[src/rtl/uart_pkg.sv]
`default_nettype none
// ============================================================================
//  Module   : uart_pkg
//  Purpose  : Shared definitions for the parametrised UART receiver:
//             one-hot state encodings, counter-width helpers and the
//             parameter legality check used at elaboration.
//  Config   : UART_RX_PARITY_EN adds the PARITY state to the state type.
//  Revision : 1.0 - initial release
// ============================================================================
package uart_pkg;

    localparam int c_ST_W = 6;

    // One-hot encodings; PARITY keeps its code even when the state is
    // compiled out so the other encodings stay stable between builds.
    localparam logic [c_ST_W-1:0] c_ST_IDLE   = 6'b000001;
    localparam logic [c_ST_W-1:0] c_ST_START  = 6'b000010;
    localparam logic [c_ST_W-1:0] c_ST_DATA   = 6'b000100;
    localparam logic [c_ST_W-1:0] c_ST_PARITY = 6'b001000;
    localparam logic [c_ST_W-1:0] c_ST_STOP   = 6'b010000;
    localparam logic [c_ST_W-1:0] c_ST_BREAK  = 6'b100000;

    typedef enum logic [c_ST_W-1:0] {
        ST_IDLE   = c_ST_IDLE,
        ST_START  = c_ST_START,
        ST_DATA   = c_ST_DATA,
`ifdef UART_RX_PARITY_EN
        ST_PARITY = c_ST_PARITY,
`endif
        ST_STOP   = c_ST_STOP,
        ST_BREAK  = c_ST_BREAK
    } uart_rx_state_t;

    // Width of a counter that must hold 0..n-1 (never narrower than 1 bit).
    function automatic int cnt_width(input int n);
        return (n > 1) ? $clog2(n) : 1;
    endfunction

    function automatic bit params_ok(input int data_bits, input int stop_bits,
                                     input int oversample);
        return (data_bits >= 5) && (data_bits <= 9) &&
               ((stop_bits == 1) || (stop_bits == 2)) &&
               (oversample >= 8) && ((oversample % 2) == 0);
    endfunction

endpackage : uart_pkg
`default_nettype wire

[src/rtl/uart_rx_sync.sv]
`default_nettype none
// ============================================================================
//  Module   : uart_rx_sync
//  Purpose  : Two-flop synchroniser for the asynchronous serial line.
//             Resets to 1 so the receiver sees an idle line out of reset.
//  Ports    : i_clock  - system clock
//             i_reset  - synchronous, active-high reset
//             i_rx     - asynchronous serial input
//             o_rx_s   - synchronised serial line
//  Revision : 1.0 - initial release
// ============================================================================
module uart_rx_sync (
    input  logic i_clock,
    input  logic i_reset,
    input  logic i_rx,
    output logic o_rx_s
);

    logic r_meta;
    logic r_sync;

    always_ff @(posedge i_clock) begin
        if (i_reset) begin
            r_meta <= 1'b1;
            r_sync <= 1'b1;
        end else begin
            r_meta <= i_rx;
            r_sync <= r_meta;
        end
    end

    assign o_rx_s = r_sync;

endmodule : uart_rx_sync
`default_nettype wire

[src/rtl/uart_rx_param.sv]
`default_nettype none
// ============================================================================
//  Module   : uart_rx_param
//  Purpose  : Parametrised oversampling UART receiver. Start, data, optional
//             parity and stop bits are sampled mid-bit using an external
//             oversample tick. A complete good frame produces a one-cycle
//             o_valid with the word on o_data; bad frames produce a one-cycle
//             error pulse instead.
//  Params   : DATA_BITS (5..9), STOP_BITS (1/2), OVERSAMPLE (even, >=8)
//  Ports    : i_clock, i_reset (sync, active-high), i_tick (oversample
//             enable), i_rx (async line, idle high), i_parity_odd,
//             o_data, o_valid, o_frame_err, o_parity_err, o_busy
//  Config   : define UART_RX_PARITY_EN to expect one parity bit after the
//             data bits; otherwise o_parity_err is tied low.
//  Revision : 1.0 - initial release
// ============================================================================
module uart_rx_param
    import uart_pkg::*;
#(
    parameter int DATA_BITS  = 8,
    parameter int STOP_BITS  = 1,
    parameter int OVERSAMPLE = 16
) (
    input  logic                 i_clock,
    input  logic                 i_reset,
    input  logic                 i_tick,
    input  logic                 i_rx,
    input  logic                 i_parity_odd,
    output logic [DATA_BITS-1:0] o_data,
    output logic                 o_valid,
    output logic                 o_frame_err,
    output logic                 o_parity_err,
    output logic                 o_busy
);

    localparam int c_CNT_W = cnt_width(OVERSAMPLE);
    localparam int c_IDX_W = cnt_width(DATA_BITS);

    localparam logic [c_CNT_W-1:0] c_CNT_HALF  = c_CNT_W'(OVERSAMPLE/2 - 1);
    localparam logic [c_CNT_W-1:0] c_CNT_FULL  = c_CNT_W'(OVERSAMPLE - 1);
    localparam logic [c_IDX_W-1:0] c_LAST_BIT  = c_IDX_W'(DATA_BITS - 1);
    localparam logic               c_LAST_STOP = 1'(STOP_BITS - 1);

    if (!params_ok(DATA_BITS, STOP_BITS, OVERSAMPLE)) begin : g_param_check
        $error("uart_rx_param: illegal DATA_BITS/STOP_BITS/OVERSAMPLE");
    end

    // ------------------------------------------------------------------
    // Input synchroniser
    // ------------------------------------------------------------------
    logic w_rx_s;

    uart_rx_sync u_sync (
        .i_clock (i_clock),
        .i_reset (i_reset),
        .i_rx    (i_rx),
        .o_rx_s  (w_rx_s)
    );

    // ------------------------------------------------------------------
    // Registered state
    // ------------------------------------------------------------------
    uart_rx_state_t         r_state,     w_state;
    logic [c_CNT_W-1:0]     r_tick_cnt,  w_tick_cnt;
    logic [c_IDX_W-1:0]     r_bit_idx,   w_bit_idx;
    logic                   r_stop_idx,  w_stop_idx;
    logic [DATA_BITS-1:0]   r_shift,     w_shift;
    logic [DATA_BITS-1:0]   r_data,      w_data;
    logic                   r_valid,     w_valid;
    logic                   r_frame_err, w_frame_err;
    logic                   r_par_err,   w_par_err;
    logic                   r_parity_err, w_parity_err;

    always_ff @(posedge i_clock) begin
        if (i_reset) begin
            r_state      <= ST_IDLE;
            r_tick_cnt   <= '0;
            r_bit_idx    <= '0;
            r_stop_idx   <= 1'b0;
            r_shift      <= '0;
            r_data       <= '0;
            r_valid      <= 1'b0;
            r_frame_err  <= 1'b0;
            r_par_err    <= 1'b0;
            r_parity_err <= 1'b0;
        end else begin
            r_state      <= w_state;
            r_tick_cnt   <= w_tick_cnt;
            r_bit_idx    <= w_bit_idx;
            r_stop_idx   <= w_stop_idx;
            r_shift      <= w_shift;
            r_data       <= w_data;
            r_valid      <= w_valid;
            r_frame_err  <= w_frame_err;
            r_par_err    <= w_par_err;
            r_parity_err <= w_parity_err;
        end
    end

    // ------------------------------------------------------------------
    // Next-state logic. Bit-period counters only move on i_tick; IDLE and
    // BREAK react to the line level directly.
    // ------------------------------------------------------------------
    logic w_cnt_full;
    assign w_cnt_full = (r_tick_cnt == c_CNT_FULL);

    always_comb begin
        w_state      = r_state;
        w_tick_cnt   = r_tick_cnt;
        w_bit_idx    = r_bit_idx;
        w_stop_idx   = r_stop_idx;
        w_shift      = r_shift;
        w_data       = r_data;
        w_valid      = 1'b0;
        w_frame_err  = 1'b0;
        w_par_err    = r_par_err;
        w_parity_err = 1'b0;

        case (r_state)
            ST_IDLE: begin
                w_par_err = 1'b0;
                if (!w_rx_s) begin
                    w_state    = ST_START;
                    w_tick_cnt = '0;
                end
            end

            ST_START: begin
                if (i_tick) begin
                    if (r_tick_cnt == c_CNT_HALF) begin
                        // Mid start bit: still low means a real start,
                        // otherwise it was a glitch.
                        w_tick_cnt = '0;
                        if (!w_rx_s) begin
                            w_state   = ST_DATA;
                            w_bit_idx = '0;
                        end else begin
                            w_state = ST_IDLE;
                        end
                    end else begin
                        w_tick_cnt = r_tick_cnt + 1'b1;
                    end
                end
            end

            ST_DATA: begin
                if (i_tick) begin
                    if (w_cnt_full) begin
                        w_tick_cnt         = '0;
                        w_shift[r_bit_idx] = w_rx_s;
                        if (r_bit_idx == c_LAST_BIT) begin
`ifdef UART_RX_PARITY_EN
                            w_state = ST_PARITY;
`else
                            w_state    = ST_STOP;
                            w_stop_idx = 1'b0;
`endif
                        end else begin
                            w_bit_idx = r_bit_idx + 1'b1;
                        end
                    end else begin
                        w_tick_cnt = r_tick_cnt + 1'b1;
                    end
                end
            end

`ifdef UART_RX_PARITY_EN
            ST_PARITY: begin
                if (i_tick) begin
                    if (w_cnt_full) begin
                        // XOR over data plus parity bit is 1 for an odd
                        // number of ones; that must match the selected mode.
                        w_tick_cnt = '0;
                        w_par_err  = ((^{r_shift, w_rx_s}) != i_parity_odd);
                        w_state    = ST_STOP;
                        w_stop_idx = 1'b0;
                    end else begin
                        w_tick_cnt = r_tick_cnt + 1'b1;
                    end
                end
            end
`endif

            ST_STOP: begin
                if (i_tick) begin
                    if (w_cnt_full) begin
                        w_tick_cnt = '0;
                        if (!w_rx_s) begin
                            // Framing error wins over any pending parity error.
                            w_frame_err = 1'b1;
                            w_state     = ST_BREAK;
                        end else if (r_stop_idx == c_LAST_STOP) begin
                            w_state = ST_IDLE;
                            if (r_par_err) begin
                                w_parity_err = 1'b1;
                            end else begin
                                w_valid = 1'b1;
                                w_data  = r_shift;
                            end
                        end else begin
                            w_stop_idx = 1'b1;
                        end
                    end else begin
                        w_tick_cnt = r_tick_cnt + 1'b1;
                    end
                end
            end

            ST_BREAK: begin
                // Hold here until the line returns high so a stuck-low line
                // does not look like an endless stream of start bits.
                if (w_rx_s) begin
                    w_state = ST_IDLE;
                end
            end

            default: begin
                w_state = ST_IDLE;
            end
        endcase
    end

    // ------------------------------------------------------------------
    // Outputs
    // ------------------------------------------------------------------
    assign o_data      = r_data;
    assign o_valid     = r_valid;
    assign o_frame_err = r_frame_err;
    assign o_busy      = (r_state != ST_IDLE);

`ifdef UART_RX_PARITY_EN
    assign o_parity_err = r_parity_err;
`else
    // No parity bit in the frame: the parity path is inert.
    logic w_unused_parity_odd;
    assign w_unused_parity_odd = i_parity_odd;
    assign o_parity_err        = 1'b0;
`endif

endmodule : uart_rx_param
`default_nettype wire
[config.mk]
export PLATFORM = asap7
export DESIGN_NAME = uart_rx_param
export DESIGN_NICKNAME = d
export VERILOG_FILES = /design/src/rtl/uart_pkg.sv /design/src/rtl/uart_rx_sync.sv /design/src/rtl/uart_rx_param.sv
export SDC_FILE = /design/constraint.sdc
export NUM_CORES = 1
export LEC_CHECK = 0
export ABC_AREA = 1
export BUFFER_PORTS_ARGS = -buffer_cell BUFx2_ASAP7_75t_R
export CAP_MARGIN = 25
export CORE_MARGIN = 1.5
export CORE_UTILIZATION = 60
export CORNER = TC
export CTS_CLUSTER_DIAMETER = 20
export DETAILED_ROUTE_END_ITERATION = 10
export GPL_TIMING_DRIVEN = 0
export PLACE_DENSITY = 0.81
export SYNTH_ARGS = -nofsm -noshare
export SYNTH_HDL_FRONTEND = slang
export SYNTH_SLANG_ARGS = --single-unit
[constraint.sdc]
# times in ps, capacitances in fF
create_clock -name i_clock -period 295 [get_ports i_clock]
set_input_delay 44.25 -clock i_clock [delete_from_list [all_inputs] [get_ports i_clock]]
set_output_delay 44.25 -clock i_clock [all_outputs]
set_load 0.5 [all_outputs]
==> results.sh, run 1 <==
export IMPL_maximum_level_of_the_cts_h_tree=2
export IMPL_synth_area_leader_cell="DFFHQNx1"
export IMPL_core_area_um2=47.4
export IMPL_preCtsSetupSlack_ps=13.8
export IMPL_clock_skew_final_ps=4.87
export IMPL_p_int_w=0.000250
export IMPL_route_final_wire_length_um=443
export IMPL_detail_route_iter0_violations=23
export IMPL_timing_max_transition_violations_final=0
export IMPL_drv_cap=0
export IMPL_drtAntennaViolNets=0
export IMPL_synth_top_cells_by_count="DFFHQNx1 (32), INVx1 (23), AOI21x1 (21), NOR2x2 (21), OAI21x1 (19)"
export IMPL_combinational_share_of_power_pct=43.2
export IMPL_postSynthRegisterBits=32
export IMPL_fin_crit_sh_pct=95.2
export IMPL_dp_hpwl_um=346
export IMPL_critical_path_buf_inv_count=2
export IMPL_hold_viol_final=0
export IMPL_vias_per_cell=5.90
export IMPL_worst_setup_path_type="reg2out"
export IMPL_setup_viol=0
export IMPL_max_slew_margin_rel_pct=75.3
export IMPL_timing_worst_slew_pin_value_ps=79.0
export IMPL_syn_num_nets=231
export IMPL_setup_worst_path_end_class="primary output"
export IMPL_detailedRoute_firstPassIterationCount=2
export IMPL_worstPathRequired_ps=251
export IMPL_tritoncts="done"
export IMPL_design_die_area_um2=102
export IMPL_worst_path_max_fanout=6
export IMPL_track_usage_pct=5.85
export IMPL_grt_max_degree=11
export IMPL_insertedDiodeCount=0
export IMPL_die_h_um=10.1
export IMPL_power_share_clock_pct=19.4
export IMPL_reg_power_share_pct=37.4
export IMPL_insertion_delay_ps=52
export IMPL_switchingPower_w=0.000169
export IMPL_period_needed_ps=281
export IMPL_powerDensity_nw_per_um2=12300
export IMPL_cts_sink_count=32
export IMPL_hold_path_class="in2reg"
export IMPL_grt_pass1_vias=1739
export IMPL_cts_buffer_depth=2
export IMPL_synth_top_cell_area_share_pct=31.0
export IMPL_syn_cell_area_um2=30.1
export IMPL_grt_ovfl_total=0
export IMPL_routabilityCongestion=0.521
export IMPL_postLayoutSetupSlackWorst_ps=14.2
export IMPL_synth_top_cells_by_area="DFFHQNx1 (31%), NOR2x2 (10%), AOI21x1 (8.1%)"
export IMPL_power_leakage_nw=31.6
export IMPL_io_pins=17
export IMPL_yosysMostFrequentCell="DFFHQNx1"
export IMPL_critical_path_top_delay_family="flip-flops"
export IMPL_synth_seq_area_share_pct=31.0
export IMPL_run_status="finished, final reports clean"
export IMPL_syn_mean_instance_area_um2=0.133
export IMPL_startpoint_type="flip-flop"
export IMPL_routedWlPerCell_um=1.46
export IMPL_finalSetupTns_ps=0
export IMPL_area_growth_synth_to_final_pct=12.8
export IMPL_post_route_cells_drive_above_1_share_pct=39.0
export IMPL_fmax_mhz=3560
export IMPL_die_x_um=10.1
export IMPL_synth_warning_count=1
export IMPL_global_route_wire_length_before_repair_um=763
export IMPL_peakVddDrop_uv=2780
export IMPL_remaining_routing_drc_violations=0
export IMPL_floorplan_rows=25
export IMPL_crit_path_dat_ps=237
export IMPL_synth_cell_types=29
export IMPL_numCtsBuffers=5
export IMPL_async_reset_ff_share_pct=0
export IMPL_io_buffer_count=13
export IMPL_yosys_most_used_dff="DFFHQNx1"
export IMPL_clk_pin_slew_ps=32
export IMPL_postSynthCellCount=226
export IMPL_initial_core_util_pct=63.5
export IMPL_sw_share_pct=40.3
export IMPL_num_nets_final=258
export IMPL_cts_root_buffer="BUFx2"
export IMPL_timing_critical_path_cells="NAND3x2 > NOR2x2 > INVx1 > BUFx2"
export IMPL_rsz0062_at_grt="false"
export IMPL_dr_total_vias=1794
export IMPL_critical_path_slowest_cell="DFFHQNx2"
export IMPL_cpPeakStageDelay_ps=81
registers in the layout, indices dropped and copies added (netlist names):
name / flops
o_data: 8
u_sync.o_rx_s: 1
r_state: 5
u_sync.r_meta: 1
o_valid: 1
r_tick_cnt: 4
r_bit_idx: 3
o_frame_err: 1
r_shift: 8
cells in the final DEF (no fill, tap or decap), types with 2 or more instances in the layout:
cell / synthesis / routed
NAND2x2: 10 / 10
NAND3x1: 6 / 6
AND2x4: 10 / 10
DFFHQNx1: 32 / 27
AND2x2: 2 / 2
NOR2x2: 21 / 21
BUFx3: 1 / 7
INVx1: 23 / 23
NAND3x2: 2 / 2
BUFx2: 5 / 24
OA21x2: 2 / 2
NOR2x1: 17 / 17
INVx3: 1 / 2
NOR3x1: 3 / 3
AND3x1: 3 / 3
OAI21x1: 19 / 19
INVx2: 3 / 3
INVx4: 6 / 6
AOI21x1: 21 / 21
AO21x1: 12 / 12
OR4x1: 2 / 2
NAND2x1: 18 / 18
DFFHQNx2: 0 / 5
logic make-up (layout without fill, tap and decap cells):
| kind of cell | after synthesis | after routing | share of synthesized area (%) |
|---|---|---|---|
| AOI/OAI and AO/OA | 56 | 56 | 20.8 |
| xor gates and xnor gates | 2 | 2 | 1.07 |
| buffers and inverters | 39 | 67 | 7.42 |
| DFF | 32 | 32 | 31.0 |
| other | 1 | 1 | 0.145 |
| and+or+nand+nor | 96 | 96 | 39.5 |
metal layers:
| metal | global-route usage [%] | wire length (um) | vias up |
|---|---|---|---|
| M4 | 2.10 | 28 | 12 |
| M5 | 1.83 | 12 | 0 |
| M1 | - | - | 766 |
| M3 | 11.0 | 210 | 56 |
| M7 | 0 | 0 | - |
| M2 | 13.6 | 192 | 960 |
| M6 | 0 | 0 | 0 |
power groups by stage:
stage / combinational, W / sequential (W) / clock, W
after floorplan: 0.000153 / 0.000165 / 0
after global placement: 0.000165 / 0.000166 / 0
after detailed placement: 0.000166 / 0.000166 / 0
after CTS: 0.000175 / 0.000158 / 0.0000824
after global routing: 0.000189 / 0.000157 / 0.0000863
final: 0.000181 / 0.000156 / 0.0000812
cell type report:
cell class              instances  area, um2
plain buffers                   6      0.452
clock inverters                 1     0.0729
well taps                      50       1.46
flip-flops and latches         32       9.40
clock buffers                   7      0.642
multi-input cells             154       18.5
fillers                       267       13.4
inverters                      33       1.78
repair buffers                 20       1.62
tie cells                       1     0.0437
repair_timing:
action / 4_1_cts / 5_1_grt
setup buffers: 1 / 6
endpoints found under the hold margin: 0 / 0
gates resized for setup: 4 / 1
pin swaps: 0 / 1
setup endpoints to repair: 1 / 1
hold buffers: 0 / 0
per-stage QoR:
stage | hold slack [ps] | instances | total power [W] | util (%) | area, um2
final | 9.45 | 304 | 0.000419 | 71.6 | 33.9
after global placement | 45.9 | 289 | 0.000331 | 68.6 | 32.5
after floorplan | 45.7 | 226 | 0.000318 | - | 30.1
after detailed placement | 46.9 | 289 | 0.000332 | 68.6 | 32.5
after CTS | 8.11 | 298 | 0.000415 | 70.5 | 33.4
after global routing | 4.90 | 304 | 0.000432 | 71.6 | 33.9
worst reg2reg max path: stages, from the launching register on:
cell	delay [ps]
DFFHQNx2	72
BUFx3	30
INVx2	18
NOR2x2	19
NAND2x1	25
NOR2x2	20
NAND2x2	36
INVx4	25
AOI21x1	18
path summary, 6_finish.rpt:
check | from | endpoint | slack [ps] | cells after the start
worst max-delay path | r_state[4] | o_busy | 14 | 4
worst max register to register | r_state[5] | o_data[7] | 22 | 8
worst min-delay path | i_rx | u_sync.r_meta | 9 | 2
worst min register to register | u_sync.r_meta | u_sync.o_rx_s | 46 | 1
No activity file was read; power rests on OpenSTA's default activity.
==> run 2, diff against run 1 <==
- CORE_UTILIZATION: 60 -> 50
- HOLD_SLACK_MARGIN: default -> 2.0
- PLACE_DENSITY: 0.81 -> 0.7
- clock period: 295 -> 360 ps (I/O delays scaled with it)
==> results.sh, run 2 (same netlist as run 1, synthesis figures left out) <==
export IMPL_remaining_routing_drc_violations=0
export IMPL_rsz0062_at_grt="false"
export IMPL_cts_root_buffer="BUFx2"
export IMPL_clock_skew_final_ps=5.02
export IMPL_insertedDiodeCount=0
export IMPL_layout_cells_most_common="DFFHQNx1"
export IMPL_routedWlPerCell_um=1.46
export IMPL_dr_total_vias=1794
export IMPL_numCtsBuffers=5
export IMPL_gr_usage_m2_pct=11.6
export IMPL_insertion_delay_ps=52
export IMPL_cpPeakStageDelay_ps=88
export IMPL_vias_per_cell=5.92
export IMPL_m4WireLength_um=21
export IMPL_worstPathRequired_ps=306
export IMPL_io_pins=17
export IMPL_critical_path_buf_inv_count=4
export IMPL_core_area_um2=58.4
export IMPL_design_die_area_um2=116
export IMPL_critical_path_top_delay_family="flip-flops"
export IMPL_timing_worst_slew_pin_value_ps=86.7
export IMPL_drtAntennaViolNets=0
export IMPL_hold_viol_final=0
export IMPL_global_route_usage_m3_pct=9.89
export IMPL_worst_setup_path_type="reg2out"
export IMPL_io_buffer_count=13
export IMPL_worst_path_max_fanout=6
export IMPL_die_x_um=10.8
export IMPL_peakVddDrop_uv=2100
export IMPL_initial_core_util_pct=51.5
export IMPL_routabilityCongestion=0.501
export IMPL_grt_max_degree=11
export IMPL_timing_max_transition_violations_final=0
export IMPL_setup_worst_path_end_class="primary output"
export IMPL_postCtsHoldBufs=0
export IMPL_die_h_um=10.8
export IMPL_gr_max_usage_layer="M2"
export IMPL_floorplan_rows=28
export IMPL_most_common_layout_cells="DFFHQNx1 (32), BUFx2 (24), INVx1 (23)"
export IMPL_setup_viol=0
export IMPL_m3WireLength_um=211
export IMPL_fmax_mhz=3220
export IMPL_grt_pass1_vias=1689
export IMPL_reg_power_share_pct=39.3
export IMPL_clk_pin_slew_ps=32
export IMPL_critical_path_slowest_cell="DFFHQNx1"
export IMPL_switchingPower_w=0.000136
export IMPL_sw_share_pct=40.8
export IMPL_post_route_cells_drive_above_1_share_pct=35.2
export IMPL_placedInstanceArea_um2=32.7
export IMPL_maximum_level_of_the_cts_h_tree=2
export IMPL_num_nets_final=251
export IMPL_fin_crit_sh_pct=86.4
export IMPL_detailedRoute_firstPassIterationCount=2
export IMPL_final_design_area_no_fill_um2=33.4
export IMPL_hold_path_class="in2reg"
export IMPL_finalSetupTns_ps=0
export IMPL_area_growth_synth_to_final_pct=11.0
export IMPL_run_status="finished, final reports clean"
export IMPL_power_leakage_nw=30.0
export IMPL_cts_sink_count=32
export IMPL_startpoint_type="flip-flop"
export IMPL_detail_route_iter0_violations=23
export IMPL_crit_path_dat_ps=257
export IMPL_ctsResizeCount=0
export IMPL_track_usage_pct=5.17
export IMPL_grtUsagem4_pct=1.96
export IMPL_p_int_w=0.000197
export IMPL_cts_buffer_depth=2
export IMPL_post_cts_setup_buffer_count=0
export IMPL_combinational_share_of_power_pct=40.8
export IMPL_powerDensity_nw_per_um2=10000
export IMPL_dp_hpwl_um=352
export IMPL_grt_ovfl_total=0
export IMPL_period_needed_ps=311
export IMPL_global_route_wire_length_before_repair_um=748
export IMPL_tritoncts="done"
export IMPL_drv_cap=0
export IMPL_route_final_wire_length_um=443
export IMPL_power_share_clock_pct=20.0
export IMPL_drt_m2_wl_um=199
export IMPL_timing_critical_path_cells="INVx4 > NOR2x2 > INVx4 > NOR2x2 > INVx1 > BUFx2"
export IMPL_max_slew_margin_rel_pct=72.9
[run 2: cell types whose count changed in the layout (fill, tap and decap cells not counted), sizes merged]
cell,delta
BUF,-7
[run 2: worst paths after layout]
| check | from | end | slack [ps] | cells past startpoint |
|---|---|---|---|---|
| worst max register to register | r_state[1] | o_data[1] | 78 | 7 |
| worst min register to register | u_sync.r_meta | u_sync.o_rx_s | 45 | 1 |
| worst max-delay path | r_state[1] | o_busy | 49 | 6 |
| worst min-delay path | i_rx | u_sync.r_meta | 20 | 2 |
[run 2: through the flow]
stage / total power [W] / std cells / setup WS, ps / hold slack [ps] / utilization (%)
after floorplan: 0.000260 / 226 / 100 / 45.7 / -
after global placement: 0.000272 / 295 / 77.4 / 45.9 / 55.9
final: 0.000334 / 303 / 49.1 / 19.7 / 57.2
after global routing: 0.000345 / 303 / 35.5 / 13.5 / 57.2
after CTS: 0.000336 / 303 / 45.5 / 17.7 / 57.2
after detailed placement: 0.000272 / 295 / 76.9 / 47.4 / 55.9
[run 2: layout make-up]
class	instances	area, um2
clock buffer	7	0.642
tie	1	0.0437
buffer	6	0.452
multi-input combinational	154	18.5
clock inverter	1	0.0729
sequential	32	9.33
inverter	33	1.78
fill	322	25.0
tap	56	1.63
timing repair buffer	13	0.948
[run 2: per-layer routing]
metal | up-vias | part of all wire [%]
M7 | - | 0
M6 | 0 | 0
M5 | 0 | 2.5
M4 | 15 | 4.7
M3 | 42 | 48
M2 | 985 | 45
M1 | 752 | -
[run 2: power by group through the flow]
stage / sequential (W) / combinational [W] / clock, W
6_report: 0.000131 / 0.000136 / 0.0000667
4_1_cts: 0.000131 / 0.000137 / 0.0000681
2_1_floorplan: 0.000135 / 0.000125 / 0
3_5_place_dp: 0.000136 / 0.000136 / 0
3_3_place_gp: 0.000136 / 0.000136 / 0
5_1_grt: 0.000132 / 0.000142 / 0.0000714
==> run 3, diff against run 2 <==
- SYNTH_HIERARCHICAL: default -> 1
- SYNTH_MINIMUM_KEEP_SIZE: default -> 0
==> results.sh, run 3 <==
export IMPL_run_status="finished, final reports clean"
export IMPL_rsz0062_at_grt="false"
export IMPL_critical_path_reg2reg_startpoint="r_state[5]"
export IMPL_dr_total_vias=1711
export IMPL_syn_cell_area_um2=27.8
export IMPL_finalSetupTns_ps=0
export IMPL_timing_rr_end="r_state[0]"
export IMPL_floorplan_rows=27
export IMPL_dp_hpwl_um=320
export IMPL_non_filler_cells_final=299
export IMPL_grt_pass1_vias=1538
export IMPL_drtAntennaViolNets=0
export IMPL_holdPathEnd="u_sync/r_meta"
export IMPL_worstRegToRegCells=7
export IMPL_drv_cap=0
export IMPL_routabilityCongestion=0.503
export IMPL_period_needed_ps=311
export IMPL_insertedDiodeCount=0
export IMPL_synth_warning_count=33
export IMPL_grtUsagem4_pct=1.83
export IMPL_synth_top_cells_by_count="INVx1 (37), DFFHQNx1 (32), AOI21x1 (29)"
export IMPL_gr_usage_m2_pct=11.4
export IMPL_core_area_um2=53.9
export IMPL_cts_buffer_depth=2
export IMPL_hold_start="i_rx"
export IMPL_crit_path_dat_ps=257
export IMPL_tritoncts="done"
export IMPL_yosysMostFrequentCell="INVx1"
export IMPL_design_die_area_um2=109
export IMPL_ctsResizeCount=0
export IMPL_synth_top_cell_area_share_pct=33.6
export IMPL_postSynthRegisterBits=32
export IMPL_post_cts_setup_buffer_count=0
export IMPL_synth_area_leader_cell="DFFHQNx1"
export IMPL_area_growth_synth_to_final_pct=13.2
export IMPL_setup_viol=0
export IMPL_worst_r2r_setup_slack_ps=82
export IMPL_synth_cell_types=29
export IMPL_synth_top_cells_by_area="DFFHQNx1 (34%), AOI21x1 (12%), NAND2x1 (6.3%)"
export IMPL_initial_core_util_pct=51.5
export IMPL_cts_root_buffer="BUFx2"
export IMPL_fmax_mhz=3220
export IMPL_setup_worst_path_end_class="primary output"
export IMPL_syn_num_nets=228
export IMPL_route_final_wire_length_um=402
export IMPL_peakVddDrop_uv=4130
export IMPL_hold_path_class="in2reg"
export IMPL_clk_pin_slew_ps=33
export IMPL_fin_util_pct=58.3
export IMPL_insertion_delay_ps=52
export IMPL_detail_route_iter0_violations=34
export IMPL_cts_sink_count=32
export IMPL_remaining_routing_drc_violations=0
export IMPL_maximum_level_of_the_cts_h_tree=2
export IMPL_async_reset_ff_share_pct=0
export IMPL_powerDensity_nw_per_um2=12600
export IMPL_synth_seq_area_share_pct=33.6
export IMPL_numCtsBuffers=5
export IMPL_timing_worst_slew_pin_value_ps=70.1
export IMPL_routedWlPerCell_um=1.34
export IMPL_hold_viol_final=0
export IMPL_layout_cells_most_common="INVx1"
export IMPL_yosys_most_used_dff="DFFHQNx1"
export IMPL_worst_hold_stages=3
export IMPL_gr_max_usage_layer="M2"
export IMPL_detailedRoute_firstPassIterationCount=2
export IMPL_timing_max_transition_violations_final=0
export IMPL_postCtsHoldBufs=0
export IMPL_grt_ovfl_total=0
export IMPL_clock_skew_final_ps=4.12
export IMPL_worstPathRequired_ps=306
export IMPL_track_usage_pct=4.85
export IMPL_fin_crit_sh_pct=86.3
export IMPL_worst_hold_slack_after_final_layout_ps=16.3
export IMPL_io_buffer_count=14
export IMPL_die_x_um=10.5
export IMPL_grt_max_degree=12
export IMPL_post_route_cells_drive_above_1_share_pct=26.9
export IMPL_worst_path_max_fanout=6
export IMPL_num_nets_final=249
export IMPL_vias_per_cell=5.72
export IMPL_dp_cells=291
export IMPL_global_route_wire_length_before_repair_um=690
export IMPL_global_route_usage_m3_pct=8.73
export IMPL_syn_mean_instance_area_um2=0.125
export IMPL_die_h_um=10.5
export IMPL_most_common_layout_cells="INVx1 (37), DFFHQNx1 (32), AOI21x1 (29)"
export IMPL_max_slew_margin_rel_pct=78.1
export IMPL_postSynthCellCount=223
export IMPL_io_pins=17
export IMPL_worst_setup_path_type="reg2out"
export IMPL_power_leakage_nw=27.6
export IMPL_startpoint_type="flip-flop"
-- run 3: cell types whose count changed in the layout (fill, tap and decap cells not counted), moves of 5 or more --
cell     previous run  this run
OA21x2              2         9
INVx1              23        37
OAI21x1            19         7
AOI21x1            21        29
INVx4               6         0
AND2x4             10         0
OR3x1               1         6
NOR2x2             21         5
-- run 3: worst max-delay path by stage --
stage | startpoint | end | slack, ps | cells after the start
2_1_floorplan | r_state[5] | r_state[0] | 102 | 7
3_3_place_gp | r_state[5] | r_state[0] | 86 | 7
3_5_place_dp | r_state[5] | r_state[0] | 85 | 7
4_1_cts | r_state[5] | o_busy | 49 | 4
5_1_grt | r_state[5] | o_busy | 38 | 4
6_report | r_state[5] | o_busy | 49 | 4
-- run 3: final cells by class --
| type | instances | area, um2 |
|---|---|---|
| plain buffers | 7 | 0.729 |
| clock buffers | 7 | 1.01 |
| well taps | 54 | 1.57 |
| clock inverters | 1 | 0.0729 |
| fillers | 297 | 22.5 |
| inverters | 43 | 1.98 |
| flip-flops and latches | 32 | 9.33 |
| repair buffers | 14 | 1.02 |
| multi-input cells | 140 | 15.7 |
| tie cells | 1 | 0.0437 |
-- run 3: power by group --
| group | switching, W | total (W) | leakage, nW | internal, W |
|---|---|---|---|---|
| Clock | 0.0000390 | 0.0000933 | 1.44 | 0.0000543 |
| Sequential | 0.0000145 | 0.000136 | 7.03 | 0.000121 |
| Combinational | 0.000110 | 0.000166 | 19.1 | 0.0000555 |
-- run 3: cell families (layout without fill, tap and decap cells) --
| family | after synthesis | count (layout) | share of synthesized area [%] |
|---|---|---|---|
| AOI/OAI and AO/OA | 56 | 56 | 21.9 |
| xor gates and xnor gates | 2 | 2 | 1.15 |
| buffers and inverters | 50 | 72 | 9.76 |
| DFF | 32 | 32 | 33.6 |
| other | 1 | 1 | 0.157 |
| and+or+nand+nor | 82 | 82 | 33.5 |
-- run 3: layer usage --
layer  routed length, um  vias to the layer above  share of wire (%)
M1                     -                      747                  -
M2                   185                      892                 46
M3                   180                       54                 45
M4                    25                       18                6.2
M5                    11                        0                2.7
M6                     0                        0                  0
M7                     0                        -                  0
-- run 3: critical path, cell delays in order (launching register included) --
cell	delay (ps)
DFFHQNx1	80
NAND3x2	42
NOR2x1	43
INVx1	17
BUFx2	20
-- run 3: stage by stage --
stage | setup slack [ps] | area, um2 | power (W)
after floorplan | 102 | 27.8 | 0.000291
after global placement | 85.7 | 30.4 | 0.000307
after detailed placement | 85.3 | 30.4 | 0.000308
after CTS | 49.4 | 31.5 | 0.000399
after global routing | 38.5 | 31.5 | 0.000410
final | 49.4 | 31.5 | 0.000395
